$ cat src/rtl/fetch_mem_unit.sv
// Multicycle-MIPS front end: owns PC/IR/MDR and the memory request handshake,
// stalling the microcoded control unit while memory is slow and flagging bus faults.
module fetch_mem_unit #(
  parameter logic [31:0] PC_RESET = 32'h0000_0000,
  parameter int          WAIT_MAX = 8
) (
  input  logic        CLK,
  input  logic        Rst,
  input  logic        PCWr,
  input  logic        PCWrCond,
  input  logic        Zero,
  input  logic [1:0]  PCSrc,
  input  logic        IorD,
  input  logic        MemRd,
  input  logic        MemWr,
  input  logic        IRWr,
  input  logic [31:0] ALUResult,
  input  logic [31:0] ALUOut,
  input  logic [31:0] BReg,
  input  logic [31:0] MemRdData,
  input  logic        MemRdy,
  output logic [31:0] MemAddr,
  output logic [31:0] MemWData,
  output logic        MemRdEn,
  output logic        MemWrEn,
  output logic        Stall,
  output logic [31:0] PC,
  output logic [31:0] IR,
  output logic [5:0]  Op,
  output logic [31:0] MDR,
  output logic        BusErr,
  output logic        AddrErr
);

  localparam int              CNT_W    = (WAIT_MAX > 1) ? $clog2(WAIT_MAX) : 1;
  localparam logic [CNT_W-1:0] CNT_LAST = CNT_W'(WAIT_MAX - 1);

  typedef enum logic {S_IDLE, S_WAIT} state_t;

  state_t            state;
  logic [CNT_W-1:0]  cnt;
  logic [31:0]       acc_addr_p1;
  logic [31:0]       acc_wdata_p1;
  logic              acc_wr_p1;

  logic              req;
  logic [31:0]       idle_addr;
  logic              misal;
  logic              done;
  logic              timeout;
  logic              rd_done;
  logic              pc_we;
  logic [31:0]       pc_next;

  assign req       = MemRd | MemWr;
  assign idle_addr = IorD ? ALUOut : PC;
  assign Op        = IR[31:26];

  // p0: request decode; in WAIT the latched access drives the bus
  always_comb begin
    MemAddr  = idle_addr;
    MemWData = BReg;
    MemRdEn  = 1'b0;
    MemWrEn  = 1'b0;
    Stall    = 1'b0;
    done     = 1'b0;
    timeout  = 1'b0;
    misal    = 1'b0;
    if (state == S_IDLE) begin
      if (req) begin
        if (idle_addr[1:0] != 2'b00) begin
          misal = 1'b1;
        end else begin
          MemWrEn = MemWr;
          MemRdEn = ~MemWr;
          Stall   = ~MemRdy;
          done    = MemRdy;
        end
      end
    end else begin
      MemAddr  = acc_addr_p1;
      MemWData = acc_wdata_p1;
      MemWrEn  = acc_wr_p1;
      MemRdEn  = ~acc_wr_p1;
      if (MemRdy)
        done = 1'b1;
      else if (cnt == CNT_LAST)
        timeout = 1'b1;
      else
        Stall = 1'b1;
    end
    // Strobes must stay quiet while reset is held, independent of the inputs.
    if (!Rst) begin
      MemRdEn = 1'b0;
      MemWrEn = 1'b0;
      Stall   = 1'b0;
      done    = 1'b0;
      timeout = 1'b0;
      misal   = 1'b0;
    end
  end

  assign rd_done = done & MemRdEn;
  assign pc_we   = ~Stall & (PCWr | (PCWrCond & Zero));

  always_comb begin
    case (PCSrc)
      2'b00:   pc_next = ALUResult;
      2'b01:   pc_next = ALUOut;
      2'b10:   pc_next = {PC[31:28], IR[25:0], 2'b00};
      default: pc_next = PC;
    endcase
  end

  // p1: control state, architectural registers and sticky fault flags
  always_ff @(posedge CLK or negedge Rst) begin
    if (!Rst) begin
      state     <= S_IDLE;
      cnt       <= '0;
      acc_wr_p1 <= 1'b0;
      PC        <= PC_RESET;
      IR        <= '0;
      MDR       <= '0;
      BusErr    <= 1'b0;
      AddrErr   <= 1'b0;
    end else begin
      case (state)
        S_IDLE: begin
          if (Stall) begin
            state     <= S_WAIT;
            cnt       <= '0;
            acc_wr_p1 <= MemWr;
          end
        end
        default: begin
          if (done || timeout)
            state <= S_IDLE;
          else
            cnt <= cnt + CNT_W'(1);
        end
      endcase
      if (timeout) BusErr  <= 1'b1;
      if (misal)   AddrErr <= 1'b1;
      if (rd_done) begin
        MDR <= MemRdData;
        if (IRWr) IR <= MemRdData;
      end
      if (pc_we) PC <= pc_next;
    end
  end

  // p1: address and store data captured once so the access survives input changes
  always_ff @(posedge CLK) begin
    if (state == S_IDLE && Stall) begin
      acc_addr_p1  <= MemAddr;
      acc_wdata_p1 <= BReg;
    end
  end

endmodule

$ cat config.mk
export PLATFORM = ihp-sg13g2
export DESIGN_NAME = fetch_mem_unit
export DESIGN_NICKNAME = d
export VERILOG_FILES = /design/src/rtl/fetch_mem_unit.sv
export SDC_FILE = /design/constraint.sdc
export NUM_CORES = 1
export LEC_CHECK = 0
export ABC_AREA = 1
export ABC_CLOCK_PERIOD_IN_PS = 2700
export BUFFER_PORTS_ARGS = -buffer_cell sg13g2_buf_2
export CORE_ASPECT_RATIO = 1.2
export CORE_MARGIN = 18
export CORE_UTILIZATION = 35
export CTS_BUF_LIST = sg13g2_buf_8
export DETAILED_ROUTE_END_ITERATION = 12
export GPL_TIMING_DRIVEN = 0
export HOLD_SLACK_MARGIN = 0.08
export PLACE_DENSITY = 0.57
export SYNTH_ARGS = -nofsm -noshare
export SYNTH_HDL_FRONTEND = slang
export SYNTH_SLANG_ARGS = --single-unit
$ cat constraint.sdc
create_clock -name CLK -period 2.7 [get_ports CLK]
set_input_delay 0.54 -clock CLK [delete_from_list [all_inputs] [get_ports CLK]]
set_output_delay 0.54 -clock CLK [all_outputs]
set_load 0.03 [all_outputs]
==> impl_metrics.env, run 1 <==
export IMPL_status="finished, violations left"
export IMPL_violations="max-fanout violations"
export IMPL_flow_area_growth_from_synthesis_pct=32.90
export IMPL_dieArea_mm2=0.06071
export IMPL_drt_first_pass_iters=4
export IMPL_hold_violations=0
export IMPL_multiInputGateArea_mm2=0.005567
export IMPL_fmax_mhz=397.6
export IMPL_placedInstanceArea_mm2=0.01935
export IMPL_die_w_um=227.9
export IMPL_coreArea_mm2=0.04344
export IMPL_synth_simple_gate_area_share_pct=18.12
export IMPL_floorplan_rows=60
export IMPL_synthDominantAreaCellType="dfrbpq_1"
export IMPL_top_signal_layer_used="Metal4"
export IMPL_initialDrtViolationCount=457
export IMPL_post_route_period_util_pct=93.15
export IMPL_yosys_warnings=1
export IMPL_fill_cells=2661
export IMPL_postCtsSetupRepairBufs=0
export IMPL_dp_final_hpwl_um=39930
export IMPL_clk_insertion_delay_late_ns=0.30
export IMPL_synth_seq_cells=167
export IMPL_worst_path_largest_cell_delay_ns=0.18
export IMPL_final_net_count=1657
export IMPL_top_family_by_delay_on_critical_path="buffers and inverters"
export IMPL_cts_hold_buf=0
export IMPL_nWellTaps=0
export IMPL_grt_start_max_net_pins=17
export IMPL_routedLengthmetal2_um=24320
export IMPL_synthesis_instances=1010
export IMPL_vdd_ir_drop_worst_mv=10.36
export IMPL_post_synth_xor_area_fraction_pct=0
export IMPL_metal3_length_um=20350
export IMPL_min_period_ns=2.515
export IMPL_antenna_violations_before_repair=0
export IMPL_synthTopCellsByCount="nand2_1, o21ai_1, dfrbpq_1"
export IMPL_power_dissipated_by_switching_net_loads_w=0.003350
export IMPL_path_clk_slew_ns=0.03
export IMPL_combinational_family_with_the_most_area_after_synthesis="simple AND/OR/NAND/NOR gates"
export IMPL_htree_num_levels=5
export IMPL_initial_utilization_pct=35.62
export IMPL_gp_congestion=0.5959
export IMPL_area_sequential_mm2=0.008181
export IMPL_cellLeakagePower_nw=1546
export IMPL_power_switching_share_pct=31.79
export IMPL_synth_compound_area_share_pct=16.07
export IMPL_critical_path_endpoint_type="output port"
export IMPL_max_clock_path_buffers=3
export IMPL_drv_fanout=1
export IMPL_post_synth_instance_area_mm2=0.01547
export IMPL_post_route_cells_drive_above_1_share_pct=29.70
export IMPL_finalInstanceArea_mm2=0.02056
export IMPL_worst_path_most_repeated_cell="buf_2"
export IMPL_synthDistinctLibCells=25
export IMPL_hold_slack_ns=0.2755
export IMPL_grt_total_usage_pct=10.15
export IMPL_synth_most_common_cell="nand2_1"
export IMPL_critical_path_buf_inv_count=10
export IMPL_grt_overflow_total=0
export IMPL_grt_pass1_vias=8646
export IMPL_synthDominantCellAreaShare_pct=52.88
export IMPL_cts_tree="done"
export IMPL_yosys_most_used_dff="dfrbpq_1"
export IMPL_synth_top_cells_by_area="dfrbpq_1, o21ai_1, nand2_1, inv_1, buf_4"
export IMPL_ys_seq_area_share_pct=52.88
export IMPL_hold_path_class="flop to flop"
export IMPL_grt_first_pass_wirelength_um=66600
export IMPL_route_metal4_wl_um=2715
export IMPL_die_height_um=266.3
export IMPL_synth_mux_area_fraction_pct=1.759
export IMPL_clock_skew_ns=0.006835
export IMPL_avgRoutedWirePerCell_um=31.14
export IMPL_setup_violations_final=0
export IMPL_vias=8606
export IMPL_path_class="input pin to output port"
export IMPL_syn_avg_cell_area_um2=15.32
export IMPL_slew_headroom_pct=88.89
export IMPL_worst_endpoint_arrival_ns=1.98
export IMPL_worstPathRequired_ns=2.16
export IMPL_cts_buffers=49
export IMPL_worstPathMaxFanout=8
export IMPL_internal_power_w=0.007186
export IMPL_antenna_diode_count=0
export IMPL_seqPwrFrac_pct=48.2
export IMPL_critical_path_startpoint_type="input pin"
export IMPL_routed_via_density=5.654
export IMPL_drtAntennaViolNets=0
export IMPL_critical_path_slowest_cell="buf_2"
export IMPL_timing_max_cap_violations=0
export IMPL_numPortBuffers=309
export IMPL_power_frac_comb_pct=31.6
export IMPL_p_per_area_mw_per_mm2=512.4
export IMPL_numClockSinks=167
export IMPL_clkPwrFrac_pct=20.1
export IMPL_path_cells="buf_2, buf_2, buf_2, buf_4, inv_1, nor2_2, nand3_1, buf_8, buf_1, buf_1, inv_1, buf_2"
export IMPL_routed_wirelength_um=47390
export IMPL_slew_violations=0
export IMPL_drc_violations_left=0
export IMPL_clock_tree_root_driver_cell="buf_8"
export IMPL_grt_setup_unrepaired="false"
export IMPL_tightest_slew_ns=0.2785
export IMPL_design_portCount=311
## routing by layer
layer	vias up	track usage (%)
Metal5	-	0
Metal4	0	0.6963
Metal3	270	15.51
Metal2	3959	25.53
Metal1	4377	-
## per-stage QoR
stage          setup slack, ns  total power (W)  util, %  setup TNS, ns  std cells
2_1_floorplan           0.8398         0.007004        -              0       1073
3_3_place_gp           -0.6018         0.008316    43.13         -16.42       1382
3_5_place_dp           -0.3606         0.008453    44.55         -14.51       1467
4_1_cts                0.02970          0.01059    47.30              0       1522
5_1_grt                0.02668          0.01103    47.34              0       1522
6_report                0.1850          0.01054    47.34              0       1522
## power by group through the flow
stage | combinational (W) | clock [W] | sequential [W]
after floorplan | 0.00148 | 0 | 0.00553
after global placement | 0.00322 | 0 | 0.00510
after detailed placement | 0.00336 | 0 | 0.00510
after CTS | 0.00336 | 0.00214 | 0.00508
after global routing | 0.00362 | 0.00225 | 0.00516
final | 0.00333 | 0.00212 | 0.00508
## flip-flops by register name (all words and copies together), names as in the netlist, 3 cells and up
register      count
cnt               3
acc_addr_p1      32
acc_wdata_p1     32
MDR              32
PC               32
IR               32
## kinds of logic (layout without fill, tap and decap cells)
kind of cell / after synthesis / count (layout)
simple gates: 347 / 347
compound gates: 267 / 267
buf+inv: 213 / 662
flops: 167 / 167
mux: 15 / 15
other cells: 1 / 64
## cells in the final DEF, fill, tap and decap left out, types with 2 or more instances in the layout
cell type	Yosys	layout
buf_2	16	334
dfrbpq_1	167	167
inv_1	133	140
nor2_2	1	2
nand3_1	11	11
nand2_1	216	216
buf_4	28	29
buf_8	3	52
buf_16	3	3
nor2_1	40	39
mux2_1	15	15
inv_4	3	3
tiehi	1	64
a21oi_1	44	44
nand2_2	28	28
nand4_1	35	35
nand2b_1	11	11
buf_1	26	100
o21ai_1	188	188
a22oi_1	34	34
nor2b_1	3	3
## area by class of cell
cell class	count	share of cell area, %
buffer	76	4.606
clock buffer	49	5.620
clock inverter	7	0.1853
inverter	137	3.767
multi-input combinational	629	27.07
sequential	167	39.78
tie	64	2.259
timing repair buffer	393	16.71
## repair_timing
| action | CTS | global route |
|---|---|---|
| gates resized for setup | 5 | 7 |
| cloned | 0 | 0 |
| setup endpoints to repair | 33 | 25 |
| hold endpoints to repair | 0 | 0 |
## worst paths after layout
kind                                 from             end  slack [ns]  cells after the start
max reg2reg                         state          PC[23]        0.92                     12
min in group asynchronous             Rst           PC[3]        0.63                      2
min reg2reg                acc_addr_p1[0]  acc_addr_p1[0]        0.28                      1
max in group asynchronous             Rst         MDR[27]        1.36                      4
min                        acc_addr_p1[0]  acc_addr_p1[0]        0.28                      1
max                                   Rst           Stall        0.18                     12
No activity file was read; power rests on OpenSTA's default activity.
==> run 2: changes to the inputs <==
Settings changed: ABC_CLOCK_PERIOD_IN_PS 2700 to 3200.
Clock period 2.7 ns to 3.2 ns, I/O delays scaled along.
==> run 2 against run 1 <==
  * The run still ends with max-fanout violations unresolved
  * Worst setup slack improved by 0.082 ns
  * Register-to-register slack improved by 0.50 ns
  * First-iteration DRC count grew 10%
  * Die area did not move
  * Wire length is essentially flat
  * Largest power group unchanged
==> impl_metrics.env, run 2 (synthesis gave the netlist of run 1 again) <==
export IMPL_status="finished, violations left"
export IMPL_violations="max-fanout violations"
export IMPL_cts_buffers=49
export IMPL_placedInstanceArea_mm2=0.01935
export IMPL_numClockSinks=167
export IMPL_grt_start_max_net_pins=17
export IMPL_final_net_count=1658
export IMPL_dpl_cell_count=1467
export IMPL_p_per_area_mw_per_mm2=432.4
export IMPL_metal3_length_um=20350
export IMPL_drt_first_pass_iters=5
export IMPL_max_clock_path_buffers=3
export IMPL_critical_path_startpoint_type="input pin"
export IMPL_mostFrequentLayoutCell="buf_2"
export IMPL_tightest_slew_ns=0.2892
export IMPL_die_height_um=266.3
export IMPL_drv_fanout=1
export IMPL_numPortBuffers=309
export IMPL_initial_utilization_pct=35.62
export IMPL_totalNegativeSetupSlack_ns=0
export IMPL_layoutNonFillerInstCount=1523
export IMPL_reg2regPathDepth=12
export IMPL_floorplan_rows=60
export IMPL_routed_wirelength_um=47380
export IMPL_fill_cells=2663
export IMPL_initialDrtViolationCount=503
export IMPL_route_metal4_wl_um=2788
export IMPL_clock_tree_root_driver_cell="buf_8"
export IMPL_grt_total_usage_pct=10.14
export IMPL_grt_setup_unrepaired="false"
export IMPL_cellLeakagePower_nw=1547
export IMPL_hold_path_class="flop to flop"
export IMPL_min_period_ns=2.933
export IMPL_antenna_violations_before_repair=0
export IMPL_clock_skew_ns=0.006050
export IMPL_worstPathMaxFanout=8
export IMPL_drtAntennaViolNets=0
export IMPL_holdPathStages=1
export IMPL_postCtsSetupRepairBufs=0
export IMPL_vias=8598
export IMPL_critical_path_endpoint_type="output port"
export IMPL_grt_first_pass_wirelength_um=66560
export IMPL_coreArea_mm2=0.04344
export IMPL_path_clk_slew_ns=0.03
export IMPL_grt_pass1_vias=8640
export IMPL_layout_common_cells="buf_2, nand2_1, o21ai_1, dfrbpq_1, inv_1"
export IMPL_cts_resized=0
export IMPL_fin_total_pwr_w=0.008885
export IMPL_slew_violations=0
export IMPL_timing_max_cap_violations=0
export IMPL_dieArea_mm2=0.06071
export IMPL_layout_core_utilization_pct=47.31
export IMPL_nWellTaps=0
export IMPL_grt_overflow_total=0
export IMPL_drc_violations_left=0
export IMPL_flow_area_growth_from_synthesis_pct=32.81
export IMPL_design_portCount=311
export IMPL_setup_violations_final=0
export IMPL_worst_endpoint_arrival_ns=2.29
export IMPL_routedLengthmetal2_um=24250
export IMPL_dp_final_hpwl_um=39930
export IMPL_worstPathRequired_ns=2.56
export IMPL_cts_tree="done"
export IMPL_gp_congestion=0.5959
export IMPL_cts_hold_buf=0
export IMPL_avgRoutedWirePerCell_um=31.11
export IMPL_path_class="input pin to output port"
export IMPL_clk_insertion_delay_late_ns=0.30
export IMPL_post_route_period_util_pct=91.67
export IMPL_vdd_ir_drop_worst_mv=8.749
export IMPL_finalInstanceArea_mm2=0.02055
export IMPL_antenna_diode_count=0
export IMPL_fmax_mhz=340.9
export IMPL_hold_violations=0
export IMPL_post_route_cells_drive_above_1_share_pct=29.15
export IMPL_routed_via_density=5.645
export IMPL_htree_num_levels=5
export IMPL_die_w_um=227.9
export IMPL_slew_headroom_pct=88.47
run 2: cell count changes in the layout (fill, tap and decap cells not counted), sizes merged:
cell | previous run | this run
buf | 518 | 519
run 2: path summary, 6_finish.rpt:
check	startpoint	to	slack, ns
worst max-delay path	Rst	Stall	0.27
worst min-delay path	acc_addr_p1[0]	acc_addr_p1[0]	0.28
worst max register to register	state	PC[23]	1.42
worst min register to register	acc_addr_p1[0]	acc_addr_p1[0]	0.28
max in group asynchronous	Rst	MDR[5]	1.61
min in group asynchronous	Rst	PC[3]	0.87
run 2: layout make-up:
type                    instances  area, um2  share of cell area, %
multi-input cells             629       5563                  27.07
plain buffers                  76      947.1                  4.609
clock buffers                  49       1156                  5.624
tie cells                      64      464.5                  2.260
clock inverters                 7      38.10                 0.1854
flip-flops and latches        167       8181                  39.81
inverters                     137      774.7                  3.770
repair buffers                394       3426                  16.67
run 2: through the flow:
step	worst slack, ns	hold slack, ns
6_report	0.2665	0.2755
5_1_grt	0.03433	0.2860
4_1_cts	0.0007174	0.2780
3_5_place_dp	0.01401	0.2702
3_3_place_gp	-0.3018	0.2692
2_1_floorplan	1.140	0.2566
run 2: routing by layer:
metal / GRT usage, % / up-vias / share of wire [%]
Metal3: 15.50 / 274 / 43
Metal5: 0 / - / 0.0021
Metal1: - / 4379 / -
Metal2: 25.52 / 3943 / 51
Metal4: 0.6963 / 2 / 5.9
run 2: where the power goes:
| part | switching [W] | total, W | internal [W] |
|---|---|---|---|
| sequential | 0.000309 | 0.00429 | 0.00398 |
| clock | 0.000661 | 0.00179 | 0.00113 |
| combinational | 0.00186 | 0.00281 | 0.000951 |
run 2: worst max-delay path: stages:
cell     delay (ns)
buf_2          0.05
buf_1          0.18
buf_2          0.18
buf_2          0.18
buf_2          0.17
inv_1          0.06
nor2_1         0.14
nand3_1        0.15
buf_8          0.12
buf_1          0.10
buf_1          0.14
inv_1          0.05
buf_2          0.11
